### src/rtl/svf_multi_voice.sv
// Time-multiplexed Chamberlin state-variable filter for NUM_CH channels.
// One shared datapath walks HP -> BP -> LP; per-channel bp/lp state lives in flops.
module svf_multi_voice #(
  parameter  int NUM_CH  = 4,
  parameter  int DATA_W  = 8,
  parameter  int FRAC_W  = 1,
  parameter  int F_W     = 11,
  parameter  int F_SHIFT = 11,
  parameter  int Q_W     = 2,
  localparam int CH_W    = (NUM_CH > 1) ? $clog2(NUM_CH) : 1,
  localparam int IW      = DATA_W + FRAC_W
) (
  input  logic              clk,
  input  logic              rst,
  input  logic              in_valid,
  output logic              in_ready,
  input  logic [CH_W-1:0]   in_chan,
  input  logic [DATA_W-1:0] in_data,
  input  logic [F_W-1:0]    in_alpha1,
  input  logic [Q_W-1:0]    in_alpha2,
  input  logic [1:0]        in_mode,
  input  logic              clr_valid,
  input  logic [CH_W-1:0]   clr_chan,
  output logic              out_valid,
  input  logic              out_ready,
  output logic [CH_W-1:0]   out_chan,
  output logic [DATA_W-1:0] out_data
);

  // Wide enough that no product or sum can wrap before saturation.
  localparam int WW = IW + F_W + Q_W + 4;
  localparam logic signed [WW-1:0] SAT_MAX = WW'(2 ** (IW - 1) - 1);
  localparam logic signed [WW-1:0] SAT_MIN = ~SAT_MAX;

  typedef enum logic [2:0] {S_IDLE, S_HP, S_BP, S_LP, S_OUT} state_t;

  state_t state_q, state_d;

  logic signed [IW-1:0] bp_mem [NUM_CH];
  logic signed [IW-1:0] lp_mem [NUM_CH];

  logic [CH_W-1:0]      chan_q, out_chan_q;
  logic signed [IW-1:0] x_q, bp_q, lp_q, hp_q, bpn_q;
  logic signed [WW-1:0] fh_q, fb_q;
  logic [F_W-1:0]       a1_q;
  logic [Q_W-1:0]       a2_q;
  logic [1:0]           mode_q;
  logic                 out_valid_q;
  logic [DATA_W-1:0]    out_data_q;

  logic signed [WW-1:0] a1_w, a2_w, damp_w, fh_w, fb_w;
  logic signed [IW-1:0] hp_s, bpn_s, lpn_s, notch_s, sel_s;
  logic                 chan_ok, accept;

  function automatic logic signed [IW-1:0] sat(input logic signed [WW-1:0] v);
    if (v > SAT_MAX)      return SAT_MAX[IW-1:0];
    else if (v < SAT_MIN) return SAT_MIN[IW-1:0];
    else                  return v[IW-1:0];
  endfunction

  assign chan_ok   = {1'b0, in_chan} < (CH_W + 1)'(NUM_CH);
  assign in_ready  = (state_q == S_IDLE) && !clr_valid;
  assign accept    = in_valid && in_ready;
  assign out_valid = out_valid_q;
  assign out_chan  = out_chan_q;
  assign out_data  = out_data_q;

  always_comb begin
    a1_w    = WW'(a1_q);
    a2_w    = WW'(a2_q);
    damp_w  = (WW'(bp_q) * a2_w) >>> Q_W;
    hp_s    = sat(WW'(x_q) - WW'(lp_q) - damp_w);
    fh_w    = (WW'(hp_s) * a1_w) >>> F_SHIFT;
    bpn_s   = sat(WW'(bp_q) + fh_q);
    fb_w    = (WW'(bpn_s) * a1_w) >>> F_SHIFT;
    lpn_s   = sat(WW'(lp_q) + fb_q);
    notch_s = sat(WW'(hp_q) + WW'(lpn_s));
    case (mode_q)
      2'd0:    sel_s = lpn_s;
      2'd1:    sel_s = bpn_q;
      2'd2:    sel_s = hp_q;
      default: sel_s = notch_s;
    endcase
  end

  always_ff @(posedge clk or posedge rst) begin
    if (rst) state_q <= S_IDLE;
    else     state_q <= state_d;
  end

  // Dropped channels are accepted but never leave IDLE.
  always_comb begin
    state_d = state_q;
    case (state_q)
      S_IDLE:  if (accept && chan_ok) state_d = S_HP;
      S_HP:    state_d = S_BP;
      S_BP:    state_d = S_LP;
      S_LP:    state_d = S_OUT;
      S_OUT:   if (out_ready) state_d = S_IDLE;
      default: state_d = S_IDLE;
    endcase
  end

  always_ff @(posedge clk or posedge rst) begin
    if (rst) begin
      chan_q      <= '0;
      x_q         <= '0;
      bp_q        <= '0;
      lp_q        <= '0;
      a1_q        <= '0;
      a2_q        <= '0;
      mode_q      <= '0;
      hp_q        <= '0;
      fh_q        <= '0;
      bpn_q       <= '0;
      fb_q        <= '0;
      out_valid_q <= 1'b0;
      out_chan_q  <= '0;
      out_data_q  <= '0;
    end else begin
      case (state_q)
        S_IDLE: if (accept && chan_ok) begin
          chan_q <= in_chan;
          x_q    <= {in_data, {FRAC_W{1'b0}}};
          bp_q   <= bp_mem[in_chan];
          lp_q   <= lp_mem[in_chan];
          a1_q   <= in_alpha1;
          a2_q   <= in_alpha2;
          mode_q <= in_mode;
        end
        S_HP: begin
          hp_q <= hp_s;
          fh_q <= fh_w;
        end
        S_BP: begin
          bpn_q <= bpn_s;
          fb_q  <= fb_w;
        end
        S_LP: begin
          out_data_q  <= DATA_W'(sel_s >>> FRAC_W);
          out_chan_q  <= chan_q;
          out_valid_q <= 1'b1;
        end
        S_OUT: if (out_ready) out_valid_q <= 1'b0;
        default: ;
      endcase
    end
  end

  // Clears only happen in IDLE, so an in-flight writeback always lands first.
  for (genvar gi = 0; gi < NUM_CH; gi++) begin : g_state
    always_ff @(posedge clk or posedge rst) begin
      if (rst) begin
        bp_mem[gi] <= '0;
        lp_mem[gi] <= '0;
      end else if (state_q == S_IDLE && clr_valid && clr_chan == CH_W'(gi)) begin
        bp_mem[gi] <= '0;
        lp_mem[gi] <= '0;
      end else if (state_q == S_LP && chan_q == CH_W'(gi)) begin
        bp_mem[gi] <= bpn_q;
        lp_mem[gi] <= lpn_s;
      end
    end
  end

endmodule

### config.mk
export PLATFORM = ihp-sg13g2
export DESIGN_NAME = svf_multi_voice
export DESIGN_NICKNAME = d
export VERILOG_FILES = /design/src/rtl/svf_multi_voice.sv
export SDC_FILE = /design/constraint.sdc
export NUM_CORES = 1
export LEC_CHECK = 0
export BUFFER_PORTS_ARGS = -buffer_cell sg13g2_buf_2
export CORE_MARGIN = 20
export CORE_UTILIZATION = 59
export CTS_CLUSTER_SIZE = 6
export DETAILED_ROUTE_END_ITERATION = 8
export MAX_ROUTING_LAYER = Metal4
export PLACE_DENSITY = 0.79
export SLEW_MARGIN = 10
export SYNTH_ARGS = -nofsm -noshare
export SYNTH_HDL_FRONTEND = slang
export SYNTH_SLANG_ARGS = --single-unit
### constraint.sdc
create_clock -name clk -period 5 [get_ports clk]
set_input_delay 0.75 -clock clk [delete_from_list [all_inputs] [get_ports clk]]
set_output_delay 0.75 -clock clk [all_outputs]
set_load 0.005 [all_outputs]
-- Word-level counts from Yosys, hierarchy flattened
Index checks and enable logic that the tools add are counted.
- memories: 0
- bits in latches: 0
- bits in writable memories: 0
- output and inout port bits: 12
- word-level logic and storage cells: 115
- register bits: 167
- bits of input ports: 32
- bits in read-only memories: 0
- magnitude comparators: 9
- divide/modulo/power cells: 0
- shift-type cells: 0
- bitwise logic cells: 1
- eq/ne operators: 14
- reductions and logical operators: 24
- $add $sub $neg: 5
- multiplexer cells: 36
- $mul: 3
- operators with widths (cell ; count):
    two-way mux 9 bit ; 28
    multiplier 9 x 12 -> 21 bit ; 2
    binary-select mux 9 bit (select 2 bit) ; 2
    greater-than comparator 11 x 9 -> 1 bit (second input constant) ; 3
    less-than comparator 11 x 9 -> 1 bit (second input constant) ; 3
    one-hot mux 9 bit (3 select lines) ; 1
    adder 9 x 10 -> 11 bit ; 2
    one-hot mux 3 bit (5 select lines) ; 1
    multiplier 9 x 3 -> 12 bit ; 1
    logical AND 1 bit ; 11
    subtractor 10 x 10 -> 11 bit ; 1
    adder 9 x 9 -> 10 bit ; 1
    == test 2 bit (second input constant) ; 5
    greater-than comparator 10 x 9 -> 1 bit (second input constant) ; 1
    less-than comparator 10 x 9 -> 1 bit (second input constant) ; 1
    nonzero test 2 bit ; 5
    subtractor 9 x 9 -> 10 bit ; 1
    == test 2 x 1 -> 1 bit (second input constant) ; 3
    == test 3 x 2 -> 1 bit (second input constant) ; 2
    zero test 2 bit ; 3
    two-way mux 3 bit ; 2
    AND reduction 2 bit ; 3
    != test 2 bit (second input constant) ; 2
    == test 3 x 1 -> 1 bit (second input constant) ; 1
    other kinds (7) ; 7

-- Longest topological paths before layout
Gate-level depths: netlist of run 1.
- depth after elaboration: 9
- gate-level depth with buffers: 46
- mapped depth without buffers: 28

-- Worst setup path before layout of run 1
Ideal clock, no wire load.
- path kind: register to register
- start: reg a2_q[1]
- end: reg fh_q[6]
- cell stages (with the launch flop): 44
- data arrival time: 4.808 ns
- required time: 4.877 ns
- path buffers: 15
- setup slack: 0.069 ns
- setup time: 0.123 ns
- clock period less this slack: 4.931 ns
- cells stage by stage: dfrbpq_1 > buf_16 > and2_2 > buf_8 > nand4_1 > buf_4 > nand3_1 > buf_2 > buf_8 > a21oi_1 > nor4_1 > buf_4 > a221oi_1 > buf_4 > o21ai_1 > buf_2 > and3_2 > buf_4 > [8 not listed] > nand4_1 > a21o_1 > buf_2 > xnor2_1 > xnor2_1 > xnor2_1 > xnor2_1 > xor2_1 > mux2_1 > or3_1 > buf_2 > or2_1 > a221oi_1 > a221oi_1 > nand2b_1 > o21ai_1 > xor2_1 > o21ai_1
- longest elaborated chain between the ends: 6
- elaborated cells between the ends (all ways): 7
- those cells by class: add/sub (1); mul (2); order compare (2); mux (2)
- ends and longest elaborated chain (item ; line ; RTL):
    from (decl) ; 46 ; logic [Q_W-1:0] a2_q;
    from (signal assigned) ; 128 ; a2_q <= in_alpha2;
    multiplier 9 x 3 -> 12 bit (*) ; 71 ; damp_w = (WW'(bp_q) * a2_w) >>> Q_W;
    subtractor 10 x 10 -> 11 bit (*) ; 72 ; hp_s = sat(WW'(x_q) - WW'(lp_q) - damp_w);
    less-than comparator 11 x 9 -> 1 bit ; 57 ; else if (v < SAT_MIN) return SAT_MIN[IW-1:0];
    two-way mux 9 bit ; 57 ;
    two-way mux 9 bit (*) ; 56 ; if (v > SAT_MAX) return SAT_MAX[IW-1:0];
    multiplier 9 x 12 -> 21 bit (*) ; 73 ; fh_w = (WW'(hp_s) * a1_w) >>> F_SHIFT;
    to (signal assigned) ; 133 ; fh_q <= fh_w;
    to (decl) ; 44 ; logic signed [WW-1:0] fh_q, fb_q;
Mark *: on every way between the ends. The rest lies on a longest branch, timed or not.
A chain may end at the register's enable or synchronous reset.

-- Final worst setup path of run 1
- start: reg bp_q[6]
- end: reg fh_q[6]
- longest elaborated chain between the ends: 6
- elaborated cells between the ends (all ways): 7
- those cells by class: add/sub (1); mul (2); order compare (2); mux (2)
- ends and longest elaborated chain (item ; line ; RTL):
    from (decl) ; 43 ; logic signed [IW-1:0] x_q, bp_q, lp_q, hp_q, bpn_q;
    from (signal assigned) ; 125 ; bp_q <= bp_mem[in_chan];
    multiplier 9 x 3 -> 12 bit (*) ; 71 ;
    subtractor 10 x 10 -> 11 bit (*) ; 72 ;
    less-than comparator 11 x 9 -> 1 bit ; 57 ;
    two-way mux 9 bit ; 57 ;
    two-way mux 9 bit (*) ; 56 ;
    multiplier 9 x 12 -> 21 bit (*) ; 73 ;
Marks and branches as above.

==> results of run 1 <==
flip-flops by register name, summed over array words and instances, names as in the netlist:
name	cells
out_data	8
out_chan	2
mode_q	2
a1_q	11
hp_q	9
lp_mem	36
x_q	8
lp_q	9
bpn_q	9
chan_q	2
fb_q	9
fh_q	9
state_q	3
out_valid	1
bp_q	9
a2_q	2
bp_mem	36
metal layers:
metal	share of wire	GRT usage	vias up	routed length [um]
Metal2	0.47	0.3507	10460	42170
Metal3	0.41	0.2018	1640	36440
Metal4	0.12	0.01420	0	10240
Metal1	-	-	10790	-
Metal5	0	-	-	0
worst reg2reg max path, delay by kind of cell (launching register included):
family	cells	stage delay [ns]
compound gates	11	1.61
buf+inv	11	1.36
flops	1	0.26
xor+xnor	5	0.71
simple gates	10	1.17
Yosys cell counts:
master / instances / area, sq um
nor2b_1: 36 / 326.6
buf_2: 49 / 444.5
or3_1: 23 / 292.1
mux2_1: 63 / 1143
nand3b_1: 13 / 165.1
nor4_2: 3 / 65.32
a22oi_1: 146 / 1584
nand2_2: 3 / 32.66
nor3_1: 62 / 562.5
nand2_1: 324 / 2351
and3_1: 24 / 304.8
and3_2: 7 / 88.91
nor3_2: 3 / 48.99
a21oi_2: 9 / 130.6
nand4_1: 45 / 489.9
nor4_1: 22 / 239.5
a21o_2: 1 / 14.52
buf_4: 41 / 595.1
or4_1: 11 / 159.7
xnor2_1: 238 / 3455
and2_1: 55 / 499.0
a221oi_1: 88 / 1277
buf_1: 239 / 1735
inv_2: 2 / 14.52
mux4_1: 19 / 723.9
nand2b_1: 58 / 526.2
buf_8: 14 / 330.2
or2_1: 31 / 281.2
dfrbpq_1: 165 / 8083
o21ai_1: 221 / 2005
a21oi_1: 176 / 1597
nand3_1: 88 / 798.3
and2_2: 1 / 10.89
nor2_2: 1 / 10.89
buf_16: 1 / 45.36
inv_1: 148 / 805.6
nor2_1: 226 / 1640
a21o_1: 71 / 901.8
xor2_1: 92 / 1335
and4_1: 12 / 174.2
through the flow:
stage	util	instance area (sq um)	TNS, ns	setup WS (ns)
final	0.6921	40270	-1.252	-0.2322
after global routing	0.6921	40270	-5.328	-0.6367
after CTS	0.6715	39070	-0.01627	-0.01627
after detailed placement	0.6349	36940	-1.243	-0.2296
after global placement	0.6349	36940	-0.1602	-0.05161
after floorplan	-	35290	0	0.06887
layout by cell type (no fill, tap or decap), types with 68 or more instances in the layout:
cell,instances
dfrbpq_1,163
xnor2_1,238
inv_1,153
o21ai_1,221
nand3_1,88
buf_2,140
nor2_1,217
buf_1,614
a21o_1,68
a22oi_1,146
a21oi_1,154
a221oi_1,88
nand2_1,315
xor2_1,92
cell families after synthesis:
kind of cell / Yosys count / share of synthesized area
multiplexers: 82 / 0.05291
flip-flops: 165 / 0.2291
AND/OR/NAND/NOR: 1048 / 0.2570
XOR/XNOR: 330 / 0.1357
AO/OA/AOI/OAI: 712 / 0.2128
buffers and inverters: 494 / 0.1125
final timing paths:
| check | startpoint | end | depth (start not counted) |
|---|---|---|---|
| worst max-delay path | bp_q[6]$_DFFE_PP0P_ | fh_q[6]$_DFFE_PP0P_ | 37 |
| worst min-delay path | out_chan[0]$_DFFE_PP0P_ | out_chan[0]$_DFFE_PP0P_ | 2 |
| worst max register to register | bp_q[6]$_DFFE_PP0P_ | fh_q[6]$_DFFE_PP0P_ | 37 |
| worst min register to register | out_chan[0]$_DFFE_PP0P_ | out_chan[0]$_DFFE_PP0P_ | 2 |
| max in group asynchronous | rst | fh_q[5]$_DFFE_PP0P_ | 6 |
| min in group asynchronous | rst | chan_q[1]$_DFFE_PP0P_ | 2 |
cell type report:
cell class	instances	share of cell area
Sequential cell	165	0.2008
Multi-Input combinational cell	2172	0.5853
Clock buffer	49	0.03736
Timing Repair Buffer	781	0.1554
Clock inverter	5	0.0006759
Inverter	150	0.02037
what timing repair did:
action | in CTS | in global routing
gates resized for setup | 36 | 86
setup buffers | 54 | 107
pin swaps | 61 | 125
endpoints found under the setup margin | 13 | 17
endpoints found under the hold margin | 0 | 0
==> flow_summary.yaml, run 1 <==
worst_setup_path:
  slowest_stage: "dfrbpq_1"
  worstSetupPathType: "reg2reg"
  critPathArrivalTime_ns: 5.48
  crit_fanout: 8
  end_kind: "flip-flop"
  slowest_delay_ns: 0.26
  critPathLaunchType: "flip-flop"
  crit_buf_inv: 11
  crit_family: "compound AO/OA/AOI/OAI gates"
  required_ns: 5.24
  r2r_slack_ns: -0.23
  cp_common_cell: "a221oi_1"
timing:
  hold_viol_final: 0
  max_slew_margin: 0.6923
  timing.fmax_mhz: 191.1
  slew_viol_final: 0
  hold_slack_ns: 0.2818
  fin_ws_ns: -0.2322
  worst_slew_pin_slew_ns: 0.7715
  fin_worst_skew_ns: 0.02224
  finalCritPeriodShare: 1.046
  fin_crit_ns: 5.232
  drv_fanout: 1
  rsz0062_at_grt: "yes"
  setup_viol: 8
logic_synthesis:
  avgSynthCellArea_sq_um: 12.47
  yosys_warnings: 1
  syn_nets: 2863
  yosysSeqAreaShare: 0.2291
  ys_ff_latch: 165
  synth_area_sq_mm: 0.03529
  netlist-cell-type-count: 40
  synthCells: 2831
status:
  violations: "fanout limit, setup timing"
  outcome: "finished, violations left"
route:
  routed-via-count: 22890
  viasPerCell: 6.889
  drt_iter0_drc: 2151
  first_pass_iters: 5
  final_antenna_net_count: 0
  post_drt_wl_per_cell_um: 26.74
  totalWireLength_um: 88840
  drc: 0
layout:
  fillers: 2766
  areaGrowthSynthToFinish_pct: 14.09
  multiInputGateArea_sq_mm: 0.02357
  final-seq-area_sq_mm: 0.008087
  fin_cells: 3322
  drive_gt1_frac: 0.09332
  antenna_cells: 0
  fin_nets: 3351
floorplanning:
  dieHeight_um: 284.6
  fp-row-count: 63
  die_w_um: 284.6
  dieArea_sq_mm: 0.08099
  start_util: 0.6066
  design.core.area_sq_mm: 0.05818
  tapCellCount: 0
  pin_count: 44
clock_tree:
  tritoncts: "built"
  htree_levels: 5
  clock_latency_ns: 0.38
  clock-root-buffer: "buf_8"
  numCtsBuffers: 49
  cts_hold_buffers: 0
  clk_pin_slew_ns: 0.03
  clkSinkCount: 165
  clockBufferDepth: 3
placement:
  dp_cells: 3113
  post-dp-hpwl_um: 67170
  numPortBuffers: 43
  gp_congestion: 0.6731
global_routing:
  antenna_found_initial: 0
  grt_max_degree: 17
  grt_pass1_wl_um: 134700
  grt_use_total: 0.1900
  overflow: 0
  grt_pass1_vias: 20430
flow_run:
  maxCapViolations: 0
min_path:
  min_path_type: "reg2reg"
Power of run 1 is left out: the tool's default activity adds up to more than one toggle a clock period on the data nets, which glitch-free logic cannot reach.
==> run 2, diff against run 1 <==
Settings changed: TNS_END_PERCENT from default to 1.
==> run 2 against run 1 <==
Against the previous run: the flow still finishes with violations (fanout limit, setup timing); sequential share of layout area rose by 0.44 points; first-iteration DRC count down 9.9%; register-to-register slack better by 0.02 ns; critical endpoint unchanged; final area decreased by 2.1%; core utilization fell by 1.5 points; largest cell class unchanged; setup slack gained 0.017 ns; wire length fell by 2.3%; die area unchanged; global-route usage stayed put; maximum frequency rose by 0.33%.
==> flow_summary.yaml, run 2 (synthesized netlist as in run 1, its figures left out) <==
clock_tree:
  clock_latency_ns: 0.39
  clock-root-buffer: "buf_8"
  clockBufferDepth: 3
  clk_pin_slew_ns: 0.03
  numCtsBuffers: 49
  clkSinkCount: 165
  htree_levels: 5
  tritoncts: "built"
min_path:
  min_path_type: "reg2reg"
status:
  violations: "fanout limit, setup timing"
  outcome: "finished, violations left"
route:
  totalWireLength_um: 86760
  viasPerCell: 6.918
  drc: 0
  wl_metal4_um: 9336
  final_antenna_net_count: 0
  wl_metal3_um: 36130
  post_drt_wl_per_cell_um: 26.70
  first_pass_iters: 5
  drt-metal2-wl_um: 41290
  drt_iter0_drc: 1939
  routed-via-count: 22480
worst_setup_path:
  worstSetupPathType: "reg2reg"
  end_kind: "flip-flop"
  required_ns: 5.24
  crit_family: "compound AO/OA/AOI/OAI gates"
  slowest_stage: "a221oi_1"
  critPathArrivalTime_ns: 5.46
  cp_common_cell: "a221oi_1"
  crit_buf_inv: 11
  critPathLaunchType: "flip-flop"
  slowest_delay_ns: 0.27
  crit_fanout: 8
timing:
  timing.fmax_mhz: 191.7
  finalCritPeriodShare: 1.043
  slew_viol_final: 0
  fin_ws_ns: -0.2151
  fin_worst_skew_ns: 0.02845
  drv_fanout: 1
  rsz0062_at_grt: "yes"
  max_slew_margin: 0.7000
  hold_viol_final: 0
  hold_slack_ns: 0.2815
  worst_slew_pin_slew_ns: 0.7523
  fin_crit_ns: 5.215
  setup_viol: 9
global_routing:
  antenna_found_initial: 0
  grt_max_degree: 17
  overflow: 0
  grt_use_total: 0.1900
  grt_pass1_wl_um: 134700
  grt_pass1_vias: 20430
flow_run:
  maxCapViolations: 0
floorplanning:
  fp-row-count: 63
  start_util: 0.6066
  pin_count: 44
  dieArea_sq_mm: 0.08099
  design.core.area_sq_mm: 0.05818
  die_w_um: 284.6
  dieHeight_um: 284.6
  tapCellCount: 0
layout:
  fin_nets: 3278
  top_regs: "bp_mem: 36 flops, lp_mem: 36 flops, a1_q: 11 flops"
  fin_cells: 3249
  drive_gt1_frac: 0.07818
  final_cell_mix: "buf_1, nand2_1, xnor2_1, nor2_1, o21ai_1"
  areaGrowthSynthToFinish_pct: 11.63
  fillers: 2816
  antenna_cells: 0
  final_common_cell: "buf_1"
placement:
  gp_congestion: 0.6731
  numPortBuffers: 43
  dp_cells: 3113
  post-dp-hpwl_um: 67170
## run 2: path summary, 6_finish.rpt
path | cells past startpoint | slack, ns | startpoint | endpoint
min reg2reg | 2 | 0.28 | out_chan[0]$_DFFE_PP0P_ | out_chan[0]$_DFFE_PP0P_
max reg2reg | 37 | -0.22 | bp_q[6]$_DFFE_PP0P_ | fh_q[6]$_DFFE_PP0P_
min | 2 | 0.28 | out_chan[0]$_DFFE_PP0P_ | out_chan[0]$_DFFE_PP0P_
min in group asynchronous | 2 | 0.69 | rst | chan_q[1]$_DFFE_PP0P_
max | 37 | -0.22 | bp_q[6]$_DFFE_PP0P_ | fh_q[6]$_DFFE_PP0P_
max in group asynchronous | 6 | 3.11 | rst | fh_q[5]$_DFFE_PP0P_
## run 2: worst min-delay path, stage by stage (launching register included)
cell and delay, ns:
dfrbpq_1 0.17, nand2_1 0.04, o21ai_1 0.04
## run 2: timing repair
action | 4_1_cts | 5_1_grt
setup buffers | 54 | 31
gates resized for setup | 36 | 25
hold buffers | 0 | 0
pin swaps | 61 | 46
setup endpoints to repair | 13 | 17
## run 2: stage by stage
stage          TNS (ns)  cell area [sq um]  utilization  setup slack, ns
2_1_floorplan         0              35290            -          0.06887
3_3_place_gp    -0.1602              36940       0.6349         -0.05161
3_5_place_dp     -1.243              36940       0.6349          -0.2296
4_1_cts        -0.01627              39070       0.6715         -0.01627
5_1_grt          -5.949              39400       0.6772          -0.5977
6_report         -1.250              39400       0.6772          -0.2151
## run 2: routing by layer
| layer | share of wire | vias up | GRT usage |
|---|---|---|---|
| Metal1 | - | 10650 | - |
| Metal2 | 0.48 | 10310 | 0.3507 |
| Metal3 | 0.42 | 1513 | 0.2018 |
| Metal4 | 0.11 | 0 | 0.01420 |
| Metal5 | 0 | - | - |
## run 2: layout make-up
cell class              instances  area (sq um)  share of cell area
flip-flops and latches        165          8087              0.2052
clock inverters                 5         27.22           0.0006908
multi-input cells            2172         23390              0.5936
clock buffers                  49          1504             0.03818
repair buffers                708          5572              0.1414
inverters                     150         820.1             0.02082
Power of run 2 is left out for the same reason.
==> run 3, diff against run 2 <==
Settings changed: CAP_MARGIN from default to 5, CORE_MARGIN 20 to 25.
==> run 3 against run 2 <==
Against the previous run: the run still ends with fanout limit, setup timing unresolved; clock skew is 0.0010 ns higher; core utilization is 0.38 points lower; critical path type unchanged; critical endpoint unchanged; count of clock-buffer cells in the layout stayed put.
==> flow_summary.yaml, run 3 (synthesized netlist as in run 1, its figures left out) <==
status:
  outcome: "finished, violations left"
  violations: "fanout limit, setup timing"
layout:
  fin_cells: 3249
  design_area_sq_mm: 0.03972
  areaGrowthSynthToFinish_pct: 12.55
  final_cell_mix: "buf_1, nand2_1, xnor2_1, o21ai_1, nor2_1"
  top_regs: "bp_mem: 36 flops, lp_mem: 36 flops, a1_q: 11 flops"
  fin_nets: 3278
  drive_gt1_frac: 0.08895
  antenna_cells: 0
  final_common_cell: "buf_1"
placement:
  dp_cells: 3054
  numPortBuffers: 43
  gp_congestion: 0.6635
  placed_area_sq_mm: 0.03655
  post-dp-hpwl_um: 66690
global_routing:
  grt_pass1_wl_um: 134700
  grt_use_metal4: 0.01485
  antenna_found_initial: 0
  grt_busiest_layer: "Metal2"
  grtUsagemetal2: 0.3270
  use_metal3: 0.1876
  grt_use_total: 0.1774
  overflow: 0
  grt_max_degree: 17
  grt_pass1_vias: 20330
worst_setup_path:
  r2r_slack_ns: -0.40
  end_kind: "flip-flop"
  crit_fanout: 7
  worstSetupPathType: "reg2reg"
  required_ns: 5.27
  cp_common_cell: "o21ai_1"
  critPathLaunchType: "flip-flop"
  critPathArrivalTime_ns: 5.67
  slowest_stage: "nor4_2"
  slowest_delay_ns: 0.27
timing:
  worst_slew_pin_slew_ns: 0.7341
  hold_viol_final: 0
  finalCritPeriodShare: 1.081
  max_slew_margin: 0.7072
  fin_crit_ns: 5.403
  rsz0062_at_grt: "yes"
  slew_viol_final: 0
  fin_worst_skew_ns: 0.02947
  fin_ws_ns: -0.4033
  drv_fanout: 1
  timing.fmax_mhz: 185.1
  setup_viol: 9
  hold_slack_ns: 0.3022
route:
  post_drt_wl_per_cell_um: 27.17
  routed-via-count: 22380
  drt_iter0_drc: 2151
  drc: 0
  totalWireLength_um: 88260
  viasPerCell: 6.890
  final_antenna_net_count: 0
  first_pass_iters: 5
floorplanning:
  dieArea_sq_mm: 0.08678
  fp-row-count: 64
  design.core.area_sq_mm: 0.05899
  dieHeight_um: 294.6
  pin_count: 44
  die_w_um: 294.6
  start_util: 0.5983
  tapCellCount: 0
clock_tree:
  clkSinkCount: 165
  clockBufferDepth: 3
  numCtsBuffers: 49
  clk_pin_slew_ns: 0.03
  tritoncts: "built"
  htree_levels: 5
  clock-root-buffer: "buf_8"
  clock_latency_ns: 0.39
  cts_hold_buffers: 0
min_path:
  min_path_type: "reg2reg"
flow_run:
  maxCapViolations: 0
[run 3: worst paths after layout]
| check | from | end | cells after the start |
|---|---|---|---|
| max in group asynchronous | rst | lp_mem[28]$_DFFE_PP0P_ | 7 |
| min in group asynchronous | rst | mode_q[1]$_DFFE_PP0P_ | 2 |
| worst min-delay path | out_chan[0]$_DFFE_PP0P_ | out_chan[0]$_DFFE_PP0P_ | 2 |
| worst max register to register | bp_q[3]$_DFFE_PP0P_ | fh_q[6]$_DFFE_PP0P_ | 41 |
| worst min register to register | out_chan[0]$_DFFE_PP0P_ | out_chan[0]$_DFFE_PP0P_ | 2 |
| worst max-delay path | bp_q[3]$_DFFE_PP0P_ | fh_q[6]$_DFFE_PP0P_ | 41 |
[run 3: layout make-up]
class	instances	area [sq um]
Clock buffer	49	1504
Sequential cell	165	8092
Multi-Input combinational cell	2172	23580
Clock inverter	5	27.22
Fill cell	2988	19270
Timing Repair Buffer	708	5703
Inverter	150	820.1
[run 3: critical path, delay by kind of cell (launching register included)]
| kind | cells | cell delay (ns) |
|---|---|---|
| compound gates | 14 | 1.74 |
| xor+xnor | 2 | 0.24 |
| buf+inv | 13 | 1.32 |
| simple gates | 12 | 1.79 |
| flops | 1 | 0.21 |
[run 3: layer usage]
layer	up-vias	wire length (um)
Metal1	10660	-
Metal2	10200	41830
Metal3	1531	36110
Metal4	0	10320
Metal5	-	0
[run 3: timing repair]
action | CTS | global route
cloned | 0 | 0
resized for setup | 46 | 62
setup buffers | 64 | 81
setup endpoints to repair | 13 | 18
pin swaps | 60 | 104
[run 3: stage by stage]
step           setup TNS, ns  utilization  setup WS [ns]
3_5_place_dp          -2.169       0.6196        -0.3253
5_1_grt               -7.803       0.6734        -0.7191
3_3_place_gp         -0.1220       0.6196       -0.06374
6_report              -2.959       0.6734        -0.4033
2_1_floorplan              0            -        0.06887
4_1_cts             -0.01026       0.6586      -0.008133
Power of run 3 is left out for the same reason.
